Note: the PDK is modified. The flow below ran on IHP SG13G2 with a modified .lib file, in which the cells' delays, pin capacitances and power were randomly rescaled. The results are therefore not those of the original IHP SG13G2. The other PDK files (.lef, .gds, wire RC) are unchanged.

<file path="src/rtl/demod_ber.sv">
// demod_ber: PRBS7 (x^7+x^6+1) bit-error-rate checker with SEARCH/VERIFY/LOCKED acquisition.
// Optional loss-of-lock window detector enabled by `define DEMOD_BER_LOSS_DETECT_EN.
module demod_ber #(
  parameter int unsigned LOCK_LEN = 16,
  parameter int unsigned WIN_LEN  = 128,
  parameter int unsigned LOSS_THR = 16,
  parameter int unsigned CNT_W    = 16
) (
  input  logic             clk_signal,
  input  logic             rst_n,
  input  logic             signal,
  input  logic             clear,
  output logic             locked,
  output logic [1:0]       state,
  output logic [CNT_W-1:0] bit_cnt,
  output logic [CNT_W-1:0] err_cnt,
  output logic             err_flag
);

  localparam int unsigned MATCH_W = $clog2(LOCK_LEN + 1);

  typedef enum logic [1:0] {
    SEARCH = 2'd0,
    VERIFY = 2'd1,
    LOCKED = 2'd2
  } state_t;

  state_t             r_state;
  state_t             w_state_nxt;
  logic [6:0]         r_lfsr;
  logic [6:0]         w_lfsr_nxt;
  logic [2:0]         r_fill;
  logic [2:0]         w_fill_nxt;
  logic [MATCH_W-1:0] r_match;
  logic [MATCH_W-1:0] w_match_nxt;
  logic [CNT_W-1:0]   r_bit_cnt;
  logic [CNT_W-1:0]   r_err_cnt;
  logic               r_err_flag;
  logic               r_locked;
  logic               w_pred;
  logic               w_err;
  logic               w_in_lock;
  logic               w_loss;

  // Window and threshold values only shape logic in the loss-detect build; degenerate values elaborate nothing here.
  if (WIN_LEN == 0 || LOSS_THR == 0 || LOCK_LEN == 0) begin : g_bad_cfg
  end

  assign w_pred    = r_lfsr[6] ^ r_lfsr[5];
  assign w_err     = signal ^ w_pred;
  assign w_in_lock = (r_state == LOCKED);

`ifdef DEMOD_BER_LOSS_DETECT_EN
  localparam int unsigned WIN_W = $clog2(WIN_LEN + 1);
  localparam int unsigned THR_W = $clog2(LOSS_THR + 1);

  logic [WIN_W-1:0] r_win_cnt;
  logic [THR_W-1:0] r_win_err;
  logic [THR_W-1:0] w_win_err_sum;

  // Window error count stays below LOSS_THR, so the sum never overflows THR_W.
  assign w_win_err_sum = r_win_err + THR_W'(w_err);
  assign w_loss        = w_in_lock && (w_win_err_sum >= THR_W'(LOSS_THR));

  // Window bookkeeping: the last bit of a window is judged before the window restarts.
  always_ff @(posedge clk_signal) begin
    if (!rst_n || clear || w_loss || !w_in_lock) begin
      r_win_cnt <= '0;
      r_win_err <= '0;
    end else if (r_win_cnt == WIN_W'(WIN_LEN - 1)) begin
      r_win_cnt <= '0;
      r_win_err <= '0;
    end else begin
      r_win_cnt <= r_win_cnt + WIN_W'(1);
      r_win_err <= w_win_err_sum;
    end
  end
`else
  assign w_loss = 1'b0;
`endif

  // Acquisition FSM next-state: fill from the line in SEARCH, free-run the generator afterwards.
  always_comb begin
    w_state_nxt = r_state;
    w_lfsr_nxt  = r_lfsr;
    w_fill_nxt  = r_fill;
    w_match_nxt = r_match;
    case (r_state)
      SEARCH: begin
        w_lfsr_nxt = {r_lfsr[5:0], signal};
        if (r_fill == 3'd6) begin
          w_fill_nxt  = '0;
          w_match_nxt = '0;
          if (w_lfsr_nxt != 7'd0) begin
            w_state_nxt = VERIFY;
          end
        end else begin
          w_fill_nxt = r_fill + 3'd1;
        end
      end
      VERIFY: begin
        w_lfsr_nxt = {r_lfsr[5:0], w_pred};
        if (w_err) begin
          w_state_nxt = SEARCH;
          w_fill_nxt  = '0;
          w_match_nxt = '0;
        end else if (r_match == MATCH_W'(LOCK_LEN - 1)) begin
          w_state_nxt = LOCKED;
          w_match_nxt = '0;
        end else begin
          w_match_nxt = r_match + MATCH_W'(1);
        end
      end
      LOCKED: begin
        w_lfsr_nxt = {r_lfsr[5:0], w_pred};
        if (w_loss) begin
          w_state_nxt = SEARCH;
          w_fill_nxt  = '0;
          w_match_nxt = '0;
        end
      end
      default: begin
        w_state_nxt = SEARCH;
        w_fill_nxt  = '0;
        w_match_nxt = '0;
      end
    endcase
  end

  // FSM and generator state registers.
  always_ff @(posedge clk_signal) begin
    if (!rst_n) begin
      r_state  <= SEARCH;
      r_lfsr   <= '0;
      r_fill   <= '0;
      r_match  <= '0;
      r_locked <= 1'b0;
    end else begin
      r_state  <= w_state_nxt;
      r_lfsr   <= w_lfsr_nxt;
      r_fill   <= w_fill_nxt;
      r_match  <= w_match_nxt;
      r_locked <= (w_state_nxt == LOCKED);
    end
  end

  // Saturating BER counters; clear wins over a same-cycle increment but not over the error pulse.
  always_ff @(posedge clk_signal) begin
    if (!rst_n) begin
      r_bit_cnt  <= '0;
      r_err_cnt  <= '0;
      r_err_flag <= 1'b0;
    end else begin
      r_err_flag <= w_in_lock && w_err;
      if (clear) begin
        r_bit_cnt <= '0;
        r_err_cnt <= '0;
      end else if (w_in_lock) begin
        if (r_bit_cnt != {CNT_W{1'b1}}) begin
          r_bit_cnt <= r_bit_cnt + CNT_W'(1);
        end
        if (w_err && (r_err_cnt != {CNT_W{1'b1}})) begin
          r_err_cnt <= r_err_cnt + CNT_W'(1);
        end
      end
    end
  end

  assign locked   = r_locked;
  assign state    = r_state;
  assign bit_cnt  = r_bit_cnt;
  assign err_cnt  = r_err_cnt;
  assign err_flag = r_err_flag;

endmodule

</file>
<file path="config.mk">
export PLATFORM = ihp-sg13g2
export DESIGN_NAME = demod_ber
export DESIGN_NICKNAME = d
export VERILOG_FILES = /design/src/rtl/demod_ber.sv
export SDC_FILE = /design/constraint.sdc
export NUM_CORES = 1
export LEC_CHECK = 0
export ABC_AREA = 0
export BUFFER_PORTS_ARGS = -buffer_cell sg13g2_buf_4
export CAP_MARGIN = 20
export CORE_ASPECT_RATIO = 1.4
export CORE_MARGIN = 24
export CORE_UTILIZATION = 58
export DETAILED_ROUTE_END_ITERATION = 16
export HOLD_SLACK_MARGIN = 0.1
export LIB_FILES = /design/modified/sg13g2_stdcell_typ_1p20V_25C.lib
export PLACE_DENSITY = 0.8
export SLEW_MARGIN = 10
export SYNTH_ARGS = -nofsm -noshare
export SYNTH_HDL_FRONTEND = slang
export SYNTH_SLANG_ARGS = --single-unit
</file>
<file path="constraint.sdc">
create_clock -name clk_signal -period 3.9 [get_ports clk_signal]
set_input_delay 0.195 -clock clk_signal [delete_from_list [all_inputs] [get_ports clk_signal]]
set_output_delay 0.195 -clock clk_signal [all_outputs]
set_load 0.01 [all_outputs]
</file>
<file path="ihp-sg13g2_excerpts/config.mk">
# Some lines of ihp-sg13g2/config.mk
# The design's config.mk overrides what is set with ?=.
export DONT_USE_CELLS += \
sg13g2_lgcp_1 \
sg13g2_sighold \
sg13g2_slgcp_1 \
sg13g2_dfrbp_2
export MIN_ROUTING_LAYER    ?= Metal2
export MAX_ROUTING_LAYER    ?= Metal5
</file>
<file path="ihp-sg13g2_excerpts/tech.lef">
# Some lines of ihp-sg13g2/lef/sg13g2_tech.lef
LAYER Metal1
  TYPE ROUTING ;
  DIRECTION HORIZONTAL ;
  PITCH 0.42 ;
  WIDTH 0.16 ;
END Metal1
LAYER Metal2
  TYPE ROUTING ;
  DIRECTION VERTICAL ;
  PITCH 0.48 ;
  WIDTH 0.20 ;
END Metal2
LAYER Metal3
  TYPE ROUTING ;
  DIRECTION HORIZONTAL ;
  PITCH 0.42 ;
  WIDTH 0.20 ;
END Metal3
LAYER Metal4
  TYPE ROUTING ;
  DIRECTION VERTICAL ;
  PITCH 0.48 ;
  WIDTH 0.20 ;
END Metal4
LAYER Metal5
  TYPE ROUTING ;
  DIRECTION HORIZONTAL ;
  PITCH 0.42 ;
  WIDTH 0.20 ;
END Metal5
# Some lines of ihp-sg13g2/lef/sg13g2_stdcell.lef
SITE CoreSite
  CLASS CORE ;
  SIZE 0.48 BY 3.78 ;
END CoreSite
</file>
<file path="ihp-sg13g2_excerpts/setRC.tcl">
# Some lines of ihp-sg13g2/setRC.tcl
# Resistance in kohm and capacitance in pF, per um of wire. Final timing uses extracted values instead.
set_layer_rc -layer Metal2 -resistance 2.53519E-03 -capacitance 1.69121E-04
set_layer_rc -layer Metal3 -resistance 1.54329E-03 -capacitance 1.82832E-04
set_layer_rc -layer Metal4 -resistance 6.31424E-04 -capacitance 1.66454E-04
set_layer_rc -layer Metal5 -resistance 6.84051E-04 -capacitance 8.57431E-05
set_wire_rc -signal -resistance 2.07259E-03 -capacitance 1.73072E-04
set_wire_rc -clock -resistance 2.48603E-03 -capacitance 1.44812E-04
</file>
<file path="ihp-sg13g2_excerpts/modified/cells.lib">
/* modified .lib (not the original values) */
/* An excerpt, not the whole library; the values are the modified ones that the flow read. Cells:
   for some kinds of gate, the type with the most instances after synthesis of run 1. Some cells of
   the worst setup path after layout of run 1 are included. Some of that path's arcs have their
   delay table, with only the index points near the path's slews and loads. The other tables are
   samples, cut to their first index points. Other cells, attributes and tables are omitted. */
/* /design/modified/sg13g2_stdcell_typ_1p20V_25C.lib (modified) */
library (sg13g2_stdcell_typ_1p20V_25C) {
  delay_model : table_lookup;
  capacitive_load_unit (1,pf);
  leakage_power_unit : "1pW";
  time_unit : "1ns";
  voltage_unit : "1V";
  input_threshold_pct_fall : 50;
  input_threshold_pct_rise : 50;
  nom_voltage : 1.2;
  output_threshold_pct_fall : 50;
  output_threshold_pct_rise : 50;
  slew_lower_threshold_pct_fall : 20;
  slew_lower_threshold_pct_rise : 20;
  slew_upper_threshold_pct_fall : 80;
  slew_upper_threshold_pct_rise : 80;
  power_lut_template (POWER_7x7ds1) {
    variable_1 : input_transition_time;
    variable_2 : total_output_net_capacitance;
  }
  lu_table_template (TIMING_DELAY_7x7ds1) {
    variable_1 : input_net_transition;
    variable_2 : total_output_net_capacitance;
  }
  power_lut_template (passive_POWER_7x1ds1) {
    variable_1 : input_transition_time;
  }
  cell (sg13g2_a21oi_1) {
    area : 9.072;
    cell_leakage_power : 59.528;
    pin (Y) {
      direction : "output";
      function : "!((A1*A2)+B1)";
      timing () {
        related_pin : "A2";
        timing_sense : negative_unate;
        timing_type : combinational;
        cell_rise (TIMING_DELAY_7x7ds1) {
          index_1 ("0.0186, 0.0966, 0.174");
          index_2 ("0.001, 0.0234, 0.039");
          values ( \
            "0.0714292, 0.242386, 0.359837", \
            "0.108062, 0.285528, 0.403162", \
            "0.130177, 0.321719, 0.440486" \
          );
        }
      }
      internal_power () {
        related_pin : "B1";
        rise_power (POWER_7x7ds1) {
          index_1 ("0.0186, 0.0966");
          index_2 ("0.001, 0.0234");
          values ( \
            "0.00127877, 0.00153391", \
            "0.00124488, 0.00139201" \
          );
        }
      }
    }
    pin (A1) {
      direction : "input";
      capacitance : 0.00458116;
      rise_capacitance : 0.0045386;
      fall_capacitance : 0.00462372;
    }
    pin (A2) {
      direction : "input";
      capacitance : 0.00463522;
      rise_capacitance : 0.00470565;
      fall_capacitance : 0.0045648;
    }
    pin (B1) {
      direction : "input";
      capacitance : 0.004375;
      rise_capacitance : 0.00448218;
      fall_capacitance : 0.00426784;
    }
  }
  cell (sg13g2_and2_1) {
    area : 9.072;
    cell_leakage_power : 74.3094;
    pin (X) {
      direction : "output";
      function : "(A*B)";
      timing () {
        related_pin : "A";
        timing_sense : positive_unate;
        timing_type : combinational;
        cell_rise (TIMING_DELAY_7x7ds1) {
          index_1 ("0.0186, 0.0966");
          index_2 ("0.001, 0.0234");
          values ( \
            "0.107402, 0.218833", \
            "0.159549, 0.272557" \
          );
        }
      }
    }
    pin (A) {
      direction : "input";
      capacitance : 0.00350873;
      rise_capacitance : 0.00351123;
      fall_capacitance : 0.00350622;
    }
    pin (B) {
      direction : "input";
      capacitance : 0.00349985;
      rise_capacitance : 0.00357351;
      fall_capacitance : 0.00342618;
    }
  }
  cell (sg13g2_buf_1) {
    area : 7.2576;
    cell_leakage_power : 57.3648;
    pin (X) {
      direction : "output";
      function : "A";
      timing () {
        related_pin : "A";
        timing_sense : positive_unate;
        timing_type : combinational;
        cell_fall (TIMING_DELAY_7x7ds1) {
          index_1 ("0.0966, 0.174");
          index_2 ("0.039, 0.0648");
          values ( \
            "0.272711, 0.361169", \
            "0.305724, 0.394417" \
          );
        }
      }
    }
    pin (A) {
      direction : "input";
      capacitance : 0.00269343;
      rise_capacitance : 0.00272835;
      fall_capacitance : 0.00265852;
    }
  }
  cell (sg13g2_dfrbpq_1) {
    area : 48.9888;
    cell_leakage_power : 454.359;
    pin (Q) {
      direction : "output";
      function : "IQ";
      timing () {
        related_pin : "CLK";
        timing_sense : non_unate;
        timing_type : rising_edge;
        cell_rise (TIMING_DELAY_7x7ds1) {
          index_1 ("0.0186, 0.0966");
          index_2 ("0.039, 0.0648");
          values ( \
            "0.415849, 0.528685", \
            "0.47592, 0.588194" \
          );
        }
      }
    }
    pin (CLK) {
      direction : "input";
      capacitance : 0.00293586;
      rise_capacitance : 0.00314751;
      fall_capacitance : 0.00268893;
      internal_power () {
        rise_power (passive_POWER_7x1ds1) {
          index_1 ("0.0186, 0.0966, 0.174");
          values ( \
            "0.010384, 0.0100209, 0.0100457" \
          );
        }
      }
    }
    pin (D) {
      direction : "input";
      capacitance : 0.0015048;
      rise_capacitance : 0.0014941;
      fall_capacitance : 0.0015155;
    }
    pin (RESET_B) {
      direction : "input";
      capacitance : 0.00539186;
      rise_capacitance : 0.00540239;
      fall_capacitance : 0.00538308;
    }
    ff (IQ,IQN) {
      clear : "RESET_B'";
      clocked_on : "CLK";
      next_state : "D";
    }
  }
  cell (sg13g2_inv_1) {
    area : 5.4432;
    cell_leakage_power : 41.5821;
    pin (Y) {
      direction : "output";
      function : "!(A)";
      timing () {
        related_pin : "A";
        timing_sense : negative_unate;
        timing_type : combinational;
        cell_rise (TIMING_DELAY_7x7ds1) {
          index_1 ("0.0186, 0.0966");
          index_2 ("0.001, 0.0234");
          values ( \
            "0.034343, 0.141778", \
            "0.0665218, 0.212723" \
          );
        }
      }
    }
    pin (A) {
      direction : "input";
      capacitance : 0.00344094;
      rise_capacitance : 0.00350304;
      fall_capacitance : 0.00337885;
    }
  }
  cell (sg13g2_mux2_1) {
    area : 18.144;
    cell_leakage_power : 145.34;
    pin (X) {
      direction : "output";
      function : "(!S*A0)+(S*A1)";
      timing () {
        related_pin : "A0";
        timing_sense : positive_unate;
        timing_type : combinational;
        cell_rise (TIMING_DELAY_7x7ds1) {
          index_1 ("0.0186, 0.0966, 0.174");
          index_2 ("0.001, 0.0234");
          values ( \
            "0.0785401, 0.148746", \
            "0.113845, 0.184382", \
            "0.13787, 0.209294" \
          );
        }
      }
    }
    pin (A0) {
      direction : "input";
      capacitance : 0.0040318;
      rise_capacitance : 0.00409336;
      fall_capacitance : 0.00397022;
    }
    pin (A1) {
      direction : "input";
      capacitance : 0.00418268;
      rise_capacitance : 0.00424401;
      fall_capacitance : 0.00412136;
    }
    pin (S) {
      direction : "input";
      capacitance : 0.00732295;
      rise_capacitance : 0.00739006;
      fall_capacitance : 0.00725584;
    }
  }
  cell (sg13g2_nand2_1) {
    area : 7.2576;
    cell_leakage_power : 42.2477;
    pin (Y) {
      direction : "output";
      function : "!(A*B)";
    }
    pin (A) {
      direction : "input";
      capacitance : 0.00334768;
      rise_capacitance : 0.00339606;
      fall_capacitance : 0.0032993;
    }
    pin (B) {
      direction : "input";
      capacitance : 0.00345462;
      rise_capacitance : 0.00359139;
      fall_capacitance : 0.00331783;
    }
  }
  cell (sg13g2_nand2b_2) {
    area : 14.5152;
    pin (Y) {
      direction : "output";
      function : "!(!A_N*B)";
      timing () {
        related_pin : "B";
        timing_sense : negative_unate;
        timing_type : combinational;
        cell_fall (TIMING_DELAY_7x7ds1) {
          index_1 ("0.174, 0.3294, 0.6408");
          index_2 ("0.001, 0.0468");
          values ( \
            "0.0728945, 0.249569", \
            "0.0920994, 0.317869", \
            "0.119886, 0.419876" \
          );
        }
      }
    }
    pin (A_N) {
      direction : "input";
      capacitance : 0.00255163;
      rise_capacitance : 0.00258922;
      fall_capacitance : 0.00251404;
    }
    pin (B) {
      direction : "input";
      capacitance : 0.00651417;
      rise_capacitance : 0.00662172;
      fall_capacitance : 0.00640661;
    }
  }
  cell (sg13g2_nor2_1) {
    area : 7.2576;
    cell_leakage_power : 51.4126;
    pin (Y) {
      direction : "output";
      function : "!(A+B)";
      timing () {
        related_pin : "A";
        timing_sense : negative_unate;
        timing_type : combinational;
        cell_rise (TIMING_DELAY_7x7ds1) {
          index_1 ("0.0186, 0.0966");
          index_2 ("0.001, 0.0234");
          values ( \
            "0.0545323, 0.224792", \
            "0.0852938, 0.265252" \
          );
        }
      }
      internal_power () {
        related_pin : "B";
        rise_power (POWER_7x7ds1) {
          index_1 ("0.0186, 0.0966, 0.174");
          index_2 ("0.001, 0.0234, 0.039");
          values ( \
            "0.00152439, 0.00180951, 0.00181122", \
            "0.00146746, 0.00163666, 0.0016609", \
            "0.00157262, 0.00162156, 0.00163455" \
          );
        }
      }
    }
    pin (A) {
      direction : "input";
      capacitance : 0.00386166;
      rise_capacitance : 0.00382547;
      fall_capacitance : 0.00389786;
    }
    pin (B) {
      direction : "input";
      capacitance : 0.00370721;
      rise_capacitance : 0.00380082;
      fall_capacitance : 0.00361358;
    }
  }
  cell (sg13g2_o21ai_1) {
    area : 9.072;
    cell_leakage_power : 134.238;
    pin (Y) {
      direction : "output";
      function : "!((A1+A2)*B1)";
      timing () {
        related_pin : "A1";
        timing_sense : negative_unate;
        timing_type : combinational;
        cell_rise (TIMING_DELAY_7x7ds1) {
          index_1 ("0.0186, 0.0966, 0.174");
          index_2 ("0.001, 0.0234");
          values ( \
            "0.0848887, 0.284006", \
            "0.121092, 0.325161", \
            "0.144633, 0.360382" \
          );
        }
      }
    }
    pin (A1) {
      direction : "input";
      capacitance : 0.00350641;
      rise_capacitance : 0.00360275;
      fall_capacitance : 0.00341008;
    }
    pin (A2) {
      direction : "input";
      capacitance : 0.00347422;
      rise_capacitance : 0.00366864;
      fall_capacitance : 0.00327981;
    }
    pin (B1) {
      direction : "input";
      capacitance : 0.00333802;
      rise_capacitance : 0.0034316;
      fall_capacitance : 0.00324443;
    }
  }
  cell (sg13g2_or3_1) {
    area : 12.7008;
    pin (X) {
      direction : "output";
      function : "(A+B+C)";
      timing () {
        related_pin : "C";
        timing_sense : positive_unate;
        timing_type : combinational;
        cell_fall (TIMING_DELAY_7x7ds1) {
          index_1 ("0.0966, 0.174, 0.3294, 0.6408");
          index_2 ("0.001, 0.0234");
          values ( \
            "0.227501, 0.348848", \
            "0.264628, 0.388079", \
            "0.321011, 0.447997", \
            "0.399035, 0.536297" \
          );
        }
      }
    }
    pin (A) {
      direction : "input";
      capacitance : 0.00303525;
      rise_capacitance : 0.00304763;
      fall_capacitance : 0.00302288;
    }
    pin (B) {
      direction : "input";
      capacitance : 0.00295733;
      rise_capacitance : 0.00300032;
      fall_capacitance : 0.00291433;
    }
    pin (C) {
      direction : "input";
      capacitance : 0.0028116;
      rise_capacitance : 0.00292429;
      fall_capacitance : 0.00269893;
    }
  }
  cell (sg13g2_or4_1) {
    area : 14.5152;
    cell_leakage_power : 99.2872;
    pin (X) {
      direction : "output";
      function : "(A+B+C+D)";
      timing () {
        related_pin : "A";
        timing_sense : positive_unate;
        timing_type : combinational;
        cell_fall (TIMING_DELAY_7x7ds1) {
          index_1 ("0.174, 0.3294");
          index_2 ("0.0234, 0.039");
          values ( \
            "0.513543, 0.580246", \
            "0.562375, 0.630239" \
          );
        }
      }
    }
    pin (A) {
      direction : "input";
      capacitance : 0.00302778;
      rise_capacitance : 0.00304319;
      fall_capacitance : 0.00301238;
    }
    pin (B) {
      direction : "input";
      capacitance : 0.00292167;
      rise_capacitance : 0.00296273;
      fall_capacitance : 0.00288061;
    }
    pin (C) {
      direction : "input";
      capacitance : 0.00288334;
      rise_capacitance : 0.00294298;
      fall_capacitance : 0.0028237;
    }
    pin (D) {
      direction : "input";
      capacitance : 0.00278728;
      rise_capacitance : 0.00290929;
      fall_capacitance : 0.00266527;
    }
  }
  cell (sg13g2_tiehi) {
    area : 7.2576;
    cell_leakage_power : 59.8081;
    pin (L_HI) {
      direction : "output";
      function : "1";
    }
  }
  cell (sg13g2_xnor2_1) {
    area : 14.5152;
    cell_leakage_power : 175.29;
    pin (Y) {
      direction : "output";
      function : "!(A^B)";
      timing () {
        related_pin : "A";
        timing_sense : non_unate;
        timing_type : combinational;
        cell_rise (TIMING_DELAY_7x7ds1) {
          index_1 ("0.0186, 0.0966, 0.174");
          index_2 ("0.001, 0.0234, 0.039");
          values ( \
            "0.0511323, 0.17523, 0.259766", \
            "0.0770215, 0.205468, 0.290346", \
            "0.0931044, 0.231585, 0.317196" \
          );
        }
      }
    }
    pin (A) {
      direction : "input";
      capacitance : 0.00550935;
      rise_capacitance : 0.00554188;
      fall_capacitance : 0.00547683;
    }
    pin (B) {
      direction : "input";
      capacitance : 0.00498654;
      rise_capacitance : 0.00500742;
      fall_capacitance : 0.00496567;
    }
  }
}
</file>
(results with the modified .lib)
# Use of the excerpt's cells after synthesis of run 1
[synth_cell_usage]
columns = ["cell", "count", "area_um2"]
rows = [
  ["dfrbpq_1", 50, 2449.4],
  ["nor2_1", 33, 239.5],
  ["a21oi_1", 27, 244.9],
  ["nand2_1", 21, 152.4],
  ["inv_1", 18, 98.0],
  ["o21ai_1", 17, 154.2],
  ["xnor2_1", 11, 159.7],
  ["buf_1", 8, 58.1],
  ["and2_1", 7, 63.5],
  ["or4_1", 4, 58.1],
  ["or3_1", 3, 38.1],
  ["mux2_1", 2, 36.3],
  ["nand2b_2", 1, 14.5],
  ["tiehi", 1, 7.3],
  ["other types (20)", 86, 985.2],
  ["all cells", 289, 4759.2],
]

# Worst setup path after layout of run 1, arc by arc
# Extracted parasitics: loads include the wires, and delays are computed at the effective capacitance, not at the whole load.
[layout_launch]
kind = "register to register"
launch_clk_at_ns = 0.3983
[layout_path_arcs]
columns = ["cell", "arc", "edge_in_out", "input_wire_delay_ns", "input_transition_ns", "output_load_pF", "cell_delay_ns"]
rows = [
  ["dfrbpq_1", "CLK->Q", "rise->rise", 0.0000, 0.0776, 0.0406, 0.4681],
  ["nand2b_2", "B->Y", "rise->fall", 0.0006, 0.2662, 0.0170, 0.1561],
  ["buf_1", "A->X", "fall->fall", 0.0002, 0.1196, 0.0483, 0.3139],
  ["or4_1", "A->X", "fall->fall", 0.0013, 0.2377, 0.0368, 0.5910],
  ["or3_1", "C->X", "fall->fall", 0.0002, 0.2329, 0.0051, 0.3088],
  ["a21oi_1", "A2->Y", "fall->rise", 0.0000, 0.0708, 0.0042, 0.1211],
]
[layout_path_end]
arrival_ns = 2.3598
required_ns = 4.0826
slack_ns = 1.7229

(results with the modified .lib)
==> metrics.yaml, run 1 <==
outcome:
  status: "complete, no violations"
detailed_routing:
  drt_first_pass_iters: 4
  vias: 2194
  drt-total-wl_um: 8310
  wl_per_cell_um: 21.3
  wl_metal4_um: 191
  ant_nets: 0
  drtIter0Drc: 124
  drt-vias-per-instance: 5.61
  metal3_length_um: 3220
  metal2_length_um: 4910
  drt_drc_violations_left: 0
global_route:
  antenna_found_initial: 0
  grt_pass1_vias: 2188
  gr-usage-all-layers_pct: 6.13
  overflow: 0
  grt_pass1_wl_um: 13600
  grt_max_degree: 9
setup_path:
  rr_worst_depth: 5
  arrival_ps: 2360
  endpoint: "err_cnt[6]$_SDFFE_PP0P_"
  r2r-end: "err_cnt[6]$_SDFFE_PP0P_"
  start_kind: "register"
  reg2reg_from: "state[1]$_SDFF_PN0_"
  crit_start: "state[1]$_SDFF_PN0_"
  crit_path_end_kind: "register"
  worstPathRequired_ps: 4080
  rrSetupSlack_ps: 1720
  path_class: "register to register"
  critPathMaxFanout: 8
worst_hold_path:
  hold_path_startpoint: "clear"
  hold_path.class: "input pin to register"
floorplan:
  num_io_pins: 40
  coreArea_um2: 7790
  n_tap_cell: 0
  num_rows: 27
  die_x_um: 125
  start_util_pct: 61.1
  die_area_um2: 19300
  die_y_um: 155
power:
  vdd_ir_drop_max_mv: 1.77
  swShare_pct: 15.7
  combPwrFrac_pct: 2.7
  power_switching_uw: 142
  power_density_nw_per_um2: 155
  p_leak_nw: 129
  power_uw: 903
  seqPwrFrac_pct: 72.1
  internal_power_uw: 761
  p_clk_share_pct: 25.2
clock_network:
  cts_made_buffers: 9
  tritoncts: "done"
  clockRootBuffer: "buf_4"
  cts_buffer_depth: 2
  cts_resized: 0
  cts.sinks: 50
  cts.reportedPaths.clkPinSlew_ps: 80
  clock_latency_ps: 400
  htree_num_levels: 3
finish:
  multiInputGateArea_um2: 2070
  final_area_um2: 5830
  finalNonFillerCells: 391
  drive_gt1_share_pct: 15.3
  antennaDiodeCount: 0
  syn2layout_area_growth_pct: 22.5
  fin_nets: 391
  nFillCells: 372
  register_area_um2: 2450
synth:
  synth_cells: 289
  synth_ff_type: "dfrbpq_1"
  synth.area.top_cells: "dfrbpq_1, a21oi_1, nor2_1, xnor2_1, o21ai_1"
  synth-seq-cells: 50
  synthDistinctLibCells: 34
  synth_area_um2: 4760
  yosysTopAreaCell: "dfrbpq_1"
  seq_area_frac_synth_pct: 51.5
  ys_warn_count: 1
  syn_area_per_cell_um2: 16.5
  synth_top_area_share_pct: 51.5
timing:
  drv_fanout: 0
  rsz0062_at_grt: "false"
  achievable-frequency_mhz: 459
  worst_pin_slew_ps: 422
  setup_viol: 0
  timing.final.crit_share_pct: 55.8
  maxSlewViolCount: 0
  tns_ps: 0
  final_hold_viol_count: 0
  maxSlewHeadroom_pct: 83.2
  layout_min_cycle_time_ps: 2180
  skew_ps: 8.85
placement:
  hpwlAfterDp_um: 6440
  placed_area_um2: 5630
  dp.cells: 375
  finalWeightedCongestion: 0.541
  port_buffers: 39
job:
  max-cap-violations: 0
[Yosys cell counts (all sizes together), types with 2 or more instances]
master,instances
xor2,6
o21ai,17
a221oi,3
nor4,10
mux2,2
nand3,14
and3,3
buf,13
and2,7
or4,4
or3,3
nor2b,3
nand4,12
xnor2,11
a21oi,27
nand2b,4
nand2,21
dfrbpq,50
inv,18
nor3,17
and4,6
nor2,34
[layer usage]
layer / global-route usage (%) / share of wire, %
Metal2: 17.7 / 59
Metal3: 8.03 / 39
Metal4: 0 / 2.3
Metal5: 0 / 0
[what timing repair did]
item | CTS | global route
setup buffers | 0 | 0
hold buffers | 1 | 0
hold endpoints to repair | 1 | 0
[through the flow]
step,setup slack (ps),utilization [%],hold slack (ps)
floorplan,2060,-,339
global route,1590,74.8,231
detailed placement,1780,72.2,432
CTS,1740,74.8,206
finish,1720,74.8,210
global placement,1810,72.2,430
[worst min-delay path by stage]
stage	to	slack, ps	cells after the start
after global routing	err_cnt[0]$_SDFFE_PP0P_	230	4
after detailed placement	r_match[4]$_SDFFE_PN0P_	430	2
final	bit_cnt[0]$_SDFFE_PP0P_	210	4
after CTS	bit_cnt[0]$_SDFFE_PP0P_	210	4
after global placement	r_match[4]$_SDFFE_PN0P_	430	2
after floorplan	r_match[0]$_SDFFE_PN0P_	340	1
[state kept, by name (all words and copies together) (netlist names)]
| signal | count |
|---|---|
| bit_cnt | 16 |
| r_lfsr | 7 |
| r_fill | 3 |
| r_match | 5 |
| err_flag | 1 |
| err_cnt | 16 |
| state | 2 |
[critical path, stage by stage (launching register included)]
cell and delay (ps):
dfrbpq_1 470, nand2b_2 160, buf_1 310, or4_1 590, or3_1 310, a21oi_1 120
[layout by cell type, fill, tap and decap left out, types with 8 or more instances in the layout]
cell type	synthesis	final
dfrbpq_1	50	50
buf_1	8	11
inv_1	18	18
tiehi	1	50
nor3_1	16	16
nor4_1	8	8
nand4_1	12	12
nand2_1	21	21
nor2_1	33	33
a21oi_1	27	27
o21ai_1	17	17
buf_4	3	48
xnor2_1	11	11
nand3_1	14	14
[cell type report]
type,count,area share [%]
inverter,18,1.68
multi-input combinational,207,35.5
tie,50,6.23
timing repair buffer,51,11.4
clock buffer,15,3.18
sequential,50,42.0
[cell families after synthesis]
group / Yosys count / share of synthesized area, %
compound gates: 48 / 9.57
buf+inv: 31 / 4.88
mux: 2 / 0.762
xor+xnor: 17 / 5.18
other cells: 1 / 0.152
simple gates: 140 / 28.0
flops: 50 / 51.5
[power by group through the flow]
| stage | registers, mW | logic, mW | clock network, mW |
|---|---|---|---|
| after floorplan | 0.665 | 0.0171 | 0 |
| after global placement | 0.666 | 0.0228 | 0 |
| after detailed placement | 0.666 | 0.0231 | 0 |
| after CTS | 0.650 | 0.0237 | 0.234 |
| after global routing | 0.649 | 0.0281 | 0.252 |
| final | 0.651 | 0.0247 | 0.228 |
(Power assumes the default switching activity.)
==> inputs of run 2 (changes only) <==
--- a/config.mk
+++ b/config.mk
@@ -5,16 +5,16 @@
 export SDC_FILE = /design/constraint.sdc
 export NUM_CORES = 1
 export LEC_CHECK = 0
-export ABC_AREA = 0
+export ABC_AREA = 1
 export BUFFER_PORTS_ARGS = -buffer_cell sg13g2_buf_4
 export CAP_MARGIN = 20
 export CORE_ASPECT_RATIO = 1.4
 export CORE_MARGIN = 24
-export CORE_UTILIZATION = 58
+export CORE_UTILIZATION = 51
 export DETAILED_ROUTE_END_ITERATION = 16
 export HOLD_SLACK_MARGIN = 0.1
 export LIB_FILES = /design/modified/sg13g2_stdcell_typ_1p20V_25C.lib
-export PLACE_DENSITY = 0.8
+export PLACE_DENSITY = 0.74
 export SLEW_MARGIN = 10
 export SYNTH_ARGS = -nofsm -noshare
 export SYNTH_HDL_FRONTEND = slang
==> constraint.sdc (replaced) <==
create_clock -name clk_signal -period 2 [get_ports clk_signal]
set_input_delay 0.1 -clock clk_signal [delete_from_list [all_inputs] [get_ports clk_signal]]
set_output_delay 0.1 -clock clk_signal [all_outputs]
set_load 0.01 [all_outputs]
(results with the modified .lib)
==> metrics.yaml, run 2 <==
timing:
  timing.final.crit_share_pct: 118  # +62 points
  maxSlewHeadroom_pct: 86.7  # +3.6 points
  maxSlewViolCount: 0  # unchanged
  tns_ps: -5290  # -5290 ps
  drv_fanout: 0  # unchanged
  setup_viol: 24  # +24
  hold_ws_ps: 153  # -57.0 ps
  skew_ps: 5.15  # -3.69 ps
  fin_ws_ps: -351  # -2070 ps
  worst_pin_slew_ps: 332  # -89.7 ps
  layout_min_cycle_time_ps: 2350  # +173 ps
  final_hold_viol_count: 0  # unchanged
  achievable-frequency_mhz: 425  # -7.4%
  rsz0062_at_grt: "true"
finish:
  finalNonFillerCells: 502  # +28%
  drive_gt1_share_pct: 20.9  # +5.6 points
  layout_common_cells: "buf_1, tiehi, buf_4, inv_1"
  fin_util_pct: 73.9  # -0.88 points
  fin_nets: 502  # +28%
  antennaDiodeCount: 0  # unchanged
  final_common_cell: "buf_1"
  syn2layout_area_growth_pct: 39.5
  final_area_um2: 6580  # +13%
detailed_routing:
  wl_per_cell_um: 18.2  # -14%
  metal3_length_um: 3330  # +3.5%
  metal2_length_um: 5460  # +11%
  drtIter0Drc: 179  # +44%
  drt-total-wl_um: 9150  # +10%
  drt_first_pass_iters: 4  # unchanged
  vias: 2516  # +15%
  drt_drc_violations_left: 0  # unchanged
  drt-vias-per-instance: 5.01  # -11%
  ant_nets: 0  # unchanged
  wl_metal4_um: 367  # +92%
synth:
  synth_top_area_share_pct: 52.0  # +0.52 points
  synth_cells: 318  # +10%
  synth.most_common_cell: "inv_1"
  synth-seq-cells: 50  # unchanged
  synthMuxAreaShare_pct: 0.385  # -0.38 points
  synthTopCellsByCount: "inv_1, dfrbpq_1, nand2_1"
  seq_area_frac_synth_pct: 52.0  # +0.52 points
  yosysTopAreaCell: "dfrbpq_1"
  ys_warn_count: 1  # unchanged
  synth_comb_area_leader: "simple AND/OR/NAND/NOR gates"
  syn_area_per_cell_um2: 14.8  # -10%
  synthSimpleGateAreaFrac_pct: 25.4  # -2.6 points
  synth_area_um2: 4710  # -0.99%
  synthDistinctLibCells: 24  # -29%
  synth_compound_area_share_pct: 9.66  # +0.096 points
  synth.area.top_cells: "dfrbpq_1, nand2_1, inv_1, nor2_1, a21oi_1"
  synth_xor_area_share_pct: 4.62  # -0.56 points
  synth_ff_type: "dfrbpq_1"
setup_path:
  cp.depth: 13  # +8
  critPathMaxFanout: 3  # -5
  crit_chain: "nand3_1 > buf_1 > nor3_2 > nand4_1 > nor2_1 > nand4_1 > nor2b_1 > buf_1 > xor2_1 > nand3_1 > nand2_1 > nand2_1 > inv_1"
  r2r-end: "err_cnt[13]$_SDFFE_PP0P_"
  reg2reg_from: "err_cnt[0]$_SDFFE_PP0P_"
  arrival_ps: 2560  # +200 ps
  crit_path_end_kind: "register"
  cpMaxStageDelayCell: "dfrbpq_2"
  path_class: "register to register"
  start_kind: "register"
  rrSetupSlack_ps: -350  # -2070 ps
  worstPathRequired_ps: 2210  # -1870 ps
  cpLargestDelayFamily: "simple AND/OR/NAND/NOR gates"
  cp_num_buf_inv: 3  # +2
  rr_worst_depth: 13  # +8
  slowest_delay_ps: 340  # -250 ps
placement:
  pre_cts_ws_ps: -330  # -2110 ps
  port_buffers: 39  # unchanged
  finalWeightedCongestion: 0.475  # -12%
  hpwlAfterDp_um: 6830  # +6.1%
  dp.cells: 469  # +25%
  placed_area_um2: 6140  # +9.2%
floorplan:
  die_y_um: 162  # +4.2%
  start_util_pct: 53.0  # -8.1 points
  num_io_pins: 40  # unchanged
  n_tap_cell: 0  # unchanged
  num_rows: 29  # +7.4%
  coreArea_um2: 8890  # +14%
  die_area_um2: 20900  # +8.1%
  die_x_um: 129  # +3.8%
worst_hold_path:
  min_to: "r_lfsr[0]$_SDFFE_PN0P_"
  hold_path.class: "input pin to register"
  hold_path_startpoint: "signal"
  min_path_cells: 4  # unchanged
power:
  power_density_nw_per_um2: 269  # +73%
  p_leak_nw: 155  # +20%
  power_mw: 1.77  # +96%
  vdd_ir_drop_max_mv: 2.86  # +62%
global_route:
  antenna_found_initial: 0  # unchanged
  overflow: 0  # unchanged
  grt_pass1_vias: 2456  # +12%
  gr-usage-all-layers_pct: 6.19  # +0.062 points
  grt_max_degree: 9  # unchanged
  grt_pass1_wl_um: 14800  # +8.5%
job:
  max-cap-violations: 0  # unchanged
clock_network:
  htree_num_levels: 3  # unchanged
  cts.reportedPaths.clkPinSlew_ps: 80  # about the same
  cts.sinks: 50  # unchanged
  cts_buffer_depth: 2  # unchanged
  tritoncts: "done"
  clock_latency_ps: 390  # about the same
  clockRootBuffer: "buf_4"
  cts_made_buffers: 9  # unchanged
outcome:
  status: "finished, violations left"
  violations: "setup timing"
==> run 2: cell types whose count changed after synthesis, moves of 6 or more <==
cell,before,now
inv_1,18,55
and4_1,6,0
nor2b_1,2,8
nand2_1,21,45
nand3_1,14,21
nor4_1,8,2
and2_1,7,0
o21ai_1,17,23
==> run 2: cell type report <==
cell class,instances,area [um^2]
flip-flops and latches,50,2470
fillers,433,2320
multi-input cells,207,1990
repair buffers,125,1250
tie cells,50,363
inverters,55,316
clock buffers,15,185
==> run 2: layer usage <==
metal | part of all wire (%) | up-vias | GRT usage [%]
Metal3 | 36 | 63 | 8.28
Metal2 | 60 | 1070 | 17.3
Metal5 | 0 | - | 0
Metal4 | 4.0 | 0 | 0.131
Metal1 | - | 1383 | -
==> run 2: kinds of logic after synthesis <==
kind of cell	after synthesis
and+or+nand+nor	142
buffers and inverters	60
DFF	50
AOI/OAI and AO/OA	49
xor gates and xnor gates	15
muxes	1
other	1
==> run 2: power by group <==
part,total [mW],internal (mW),switching (mW)
logic,0.0523,0.0130,0.0393
registers,1.27,1.26,0.00381
clock network,0.446,0.210,0.236
total,1.77,1.49,0.279
==> run 2: how the worst max path moves through the flow <==
stage                             from                  endpoint  slack, ps
2_1_floorplan  err_cnt[0]$_SDFFE_PP0P_   err_cnt[0]$_SDFFE_PP0P_       -380
3_3_place_gp   err_cnt[0]$_SDFFE_PP0P_   err_cnt[7]$_SDFFE_PP0P_       -280
3_5_place_dp   err_cnt[0]$_SDFFE_PP0P_   err_cnt[1]$_SDFFE_PP0P_       -330
4_1_cts        err_cnt[0]$_SDFFE_PP0P_   err_cnt[7]$_SDFFE_PP0P_       -360
5_1_grt        err_cnt[0]$_SDFFE_PP0P_   err_cnt[7]$_SDFFE_PP0P_       -620
6_report       err_cnt[0]$_SDFFE_PP0P_  err_cnt[13]$_SDFFE_PP0P_       -350
==> run 2: what timing repair did <==
item	4_1_cts	5_1_grt
hold endpoints to repair	7	0
gates resized for setup	3	18
hold buffers	1	0
setup buffers	18	3
setup endpoints to repair	28	34
pin swaps	7	12
==> run 2: worst register-to-register path, stage by stage, from the launching register on <==
cell	delay, ps
dfrbpq_2	340
nand3_1	180
buf_1	210
nor3_2	120
nand4_1	170
nor2_1	150
nand4_1	180
nor2b_1	190
buf_1	190
xor2_1	120
nand3_1	120
nand2_1	70
nand2_1	70
inv_1	70
==> inputs of run 3 (changes only) <==
--- a/config.mk
+++ b/config.mk
@@ -7,7 +7,6 @@
 export LEC_CHECK = 0
 export ABC_AREA = 1
 export BUFFER_PORTS_ARGS = -buffer_cell sg13g2_buf_4
-export CAP_MARGIN = 20
 export CORE_ASPECT_RATIO = 1.4
 export CORE_MARGIN = 24
 export CORE_UTILIZATION = 51
@@ -15,6 +14,7 @@
 export HOLD_SLACK_MARGIN = 0.1
 export LIB_FILES = /design/modified/sg13g2_stdcell_typ_1p20V_25C.lib
 export PLACE_DENSITY = 0.74
+export SKIP_CTS_REPAIR_TIMING = 1
 export SLEW_MARGIN = 10
 export SYNTH_ARGS = -nofsm -noshare
 export SYNTH_HDL_FRONTEND = slang
(results with the modified .lib)
==> metrics.yaml, run 3 (same netlist as run 2, synthesis figures left out) <==
setup_path:
  reg2reg_from: "err_cnt[0]$_SDFFE_PP0P_"
  slowest_delay_ps: 330  # about the same
  arrival_ps: 2580  # +20 ps
  path_class: "register to register"
  critPathMaxFanout: 7  # +4
  crit_start: "err_cnt[0]$_SDFFE_PP0P_"
  start_kind: "register"
  rr_worst_depth: 13  # unchanged
  cpMaxStageDelayCell: "dfrbpq_2"
  rrSetupSlack_ps: -380  # -30 ps
  crit_chain: "nand3_1 > nor2b_2 > nand4_1 > nor2b_1 > nand4_1 > nor2b_1 > nand4_1 > nand2_2 > nand2_2 > buf_1 > nand2_1 > nand2_1 > nor2_1"
  crit_path_end_kind: "register"
  worstPathRequired_ps: 2200  # about the same
  crit_top_cell: "nand4_1"
finish:
  fin_nets: 494  # -1.6%
  layout_common_cells: "buf_1, tiehi, buf_4, inv_1, dfrbpq_1"
  drive_gt1_share_pct: 22.1  # +1.1 points
  final_area_um2: 6520  # -0.83%
  multiInputGateArea_um2: 1990  # +0.27%
  final_common_cell: "buf_1"
  nFillCells: 431  # -0.46%
  antennaDiodeCount: 0  # unchanged
  syn2layout_area_growth_pct: 38.4
  register_area_um2: 2470  # unchanged
detailed_routing:
  ant_nets: 0  # unchanged
  drt-total-wl_um: 9070  # -0.90%
  wl_metal4_um: 405  # +10%
  drt-vias-per-instance: 5.08  # +1.3%
  metal3_length_um: 3310  # -0.69%
  wl_per_cell_um: 18.4  # +0.71%
  drt_drc_violations_left: 0  # unchanged
  metal2_length_um: 5360  # -1.8%
  drt_first_pass_iters: 4  # unchanged
  vias: 2508  # -0.32%
  drtIter0Drc: 158  # -12%
timing:
  hold_ws_ps: 155  # +2.28 ps
  timing.final.crit_share_pct: 119  # +1.3 points
  maxSlewHeadroom_pct: 86.6  # -0.18 points
  fin_ws_ps: -376  # -25.4 ps
  achievable-frequency_mhz: 421  # -1.1%
  maxSlewViolCount: 0  # unchanged
  final_hold_viol_count: 0  # unchanged
  skew_ps: 3.94  # -1.22 ps
  worst_pin_slew_ps: 337  # +4.50 ps
  drv_fanout: 0  # unchanged
  layout_min_cycle_time_ps: 2380  # +25.4 ps
  rsz0062_at_grt: "true"
  setup_viol: 25  # +4.2%
floorplan:
  die_x_um: 129  # unchanged
  num_rows: 29  # unchanged
  die_y_um: 162  # unchanged
  start_util_pct: 53.0  # unchanged
  coreArea_um2: 8890  # unchanged
  die_area_um2: 20900  # unchanged
  n_tap_cell: 0  # unchanged
  num_io_pins: 40  # unchanged
clock_network:
  cts_made_buffers: 9  # unchanged
  clock_latency_ps: 390  # about the same
  cts_buffer_depth: 2  # unchanged
  htree_num_levels: 3  # unchanged
  tritoncts: "done"
  cts.reportedPaths.clkPinSlew_ps: 80  # about the same
  cts.sinks: 50  # unchanged
  clockRootBuffer: "buf_4"
placement:
  placed_area_um2: 6140  # unchanged
  hpwlAfterDp_um: 6830  # unchanged
  port_buffers: 39  # unchanged
  finalWeightedCongestion: 0.475  # unchanged
global_route:
  grt_pass1_vias: 2380  # -3.1%
  grt_max_degree: 9  # unchanged
  overflow: 0  # unchanged
  grt_pass1_wl_um: 14200  # -3.9%
  antenna_found_initial: 0  # unchanged
  gr-usage-all-layers_pct: 5.98  # -0.21 points
outcome:
  violations: "setup timing"
  status: "finished, violations left"
power:
  p_leak_nw: 159  # +2.4%
  power_mw: 1.76  # -0.16%
  vdd_ir_drop_max_mv: 5.04  # +76%
  power_density_nw_per_um2: 270  # +0.67%
worst_hold_path:
  hold_path.class: "input pin to register"
  hold_path_startpoint: "signal"
  min_path_cells: 4  # unchanged
job:
  max-cap-violations: 0  # unchanged
==> run 3: cell types whose count changed in the layout (fill, tap and decap cells not counted), sizes merged <==
cell and delta:
buf -8
==> run 3: metrics by stage <==
stage / util, % / setup TNS, ps / cells / worst slack (ps)
finish: 73.3 / -5960 / 494 / -376
global route: 73.3 / -11280 / 494 / -615
CTS: 71.2 / -6140 / 484 / -403
detailed placement: 69.1 / -4720 / 469 / -330
global placement: 69.1 / -3460 / 469 / -278
floorplan: - / -4860 / 367 / -380
==> run 3: path summary, 6_finish.rpt <==
path                                   to
hold reg to reg   r_match[4]$_SDFFE_PN0P_
setup reg to reg  err_cnt[5]$_SDFFE_PP0P_
hold / removal     r_lfsr[0]$_SDFFE_PN0P_
setup / recovery  err_cnt[5]$_SDFFE_PP0P_
==> run 3: worst max-delay path, delay by kind of cell, from the launching register on <==
kind / cells / cell delay [ps]
buf+inv: 1 / 200
flops: 1 / 330
simple gates: 12 / 1650
==> run 3: area by class of cell <==
class | instances | area share (%)
clock buffer | 15 | 2.84
tie | 50 | 5.56
timing repair buffer | 117 | 18.3
multi-input combinational | 207 | 30.6
inverter | 55 | 4.84
sequential | 50 | 37.9
==> run 3: power breakdown <==
group / switching (mW) / internal (mW)
sequential: 0.00381 / 1.26
clock: 0.233 / 0.210
combinational: 0.0391 / 0.0130
total: 0.276 / 1.49
==> run 3: per-layer routing <==
layer	track usage [%]	vias to the layer above	part of all wire [%]
Metal5	0	-	0
Metal4	0.131	0	4.5
Metal3	8.05	63	36
Metal2	16.6	1075	59
Metal1	-	1370	-
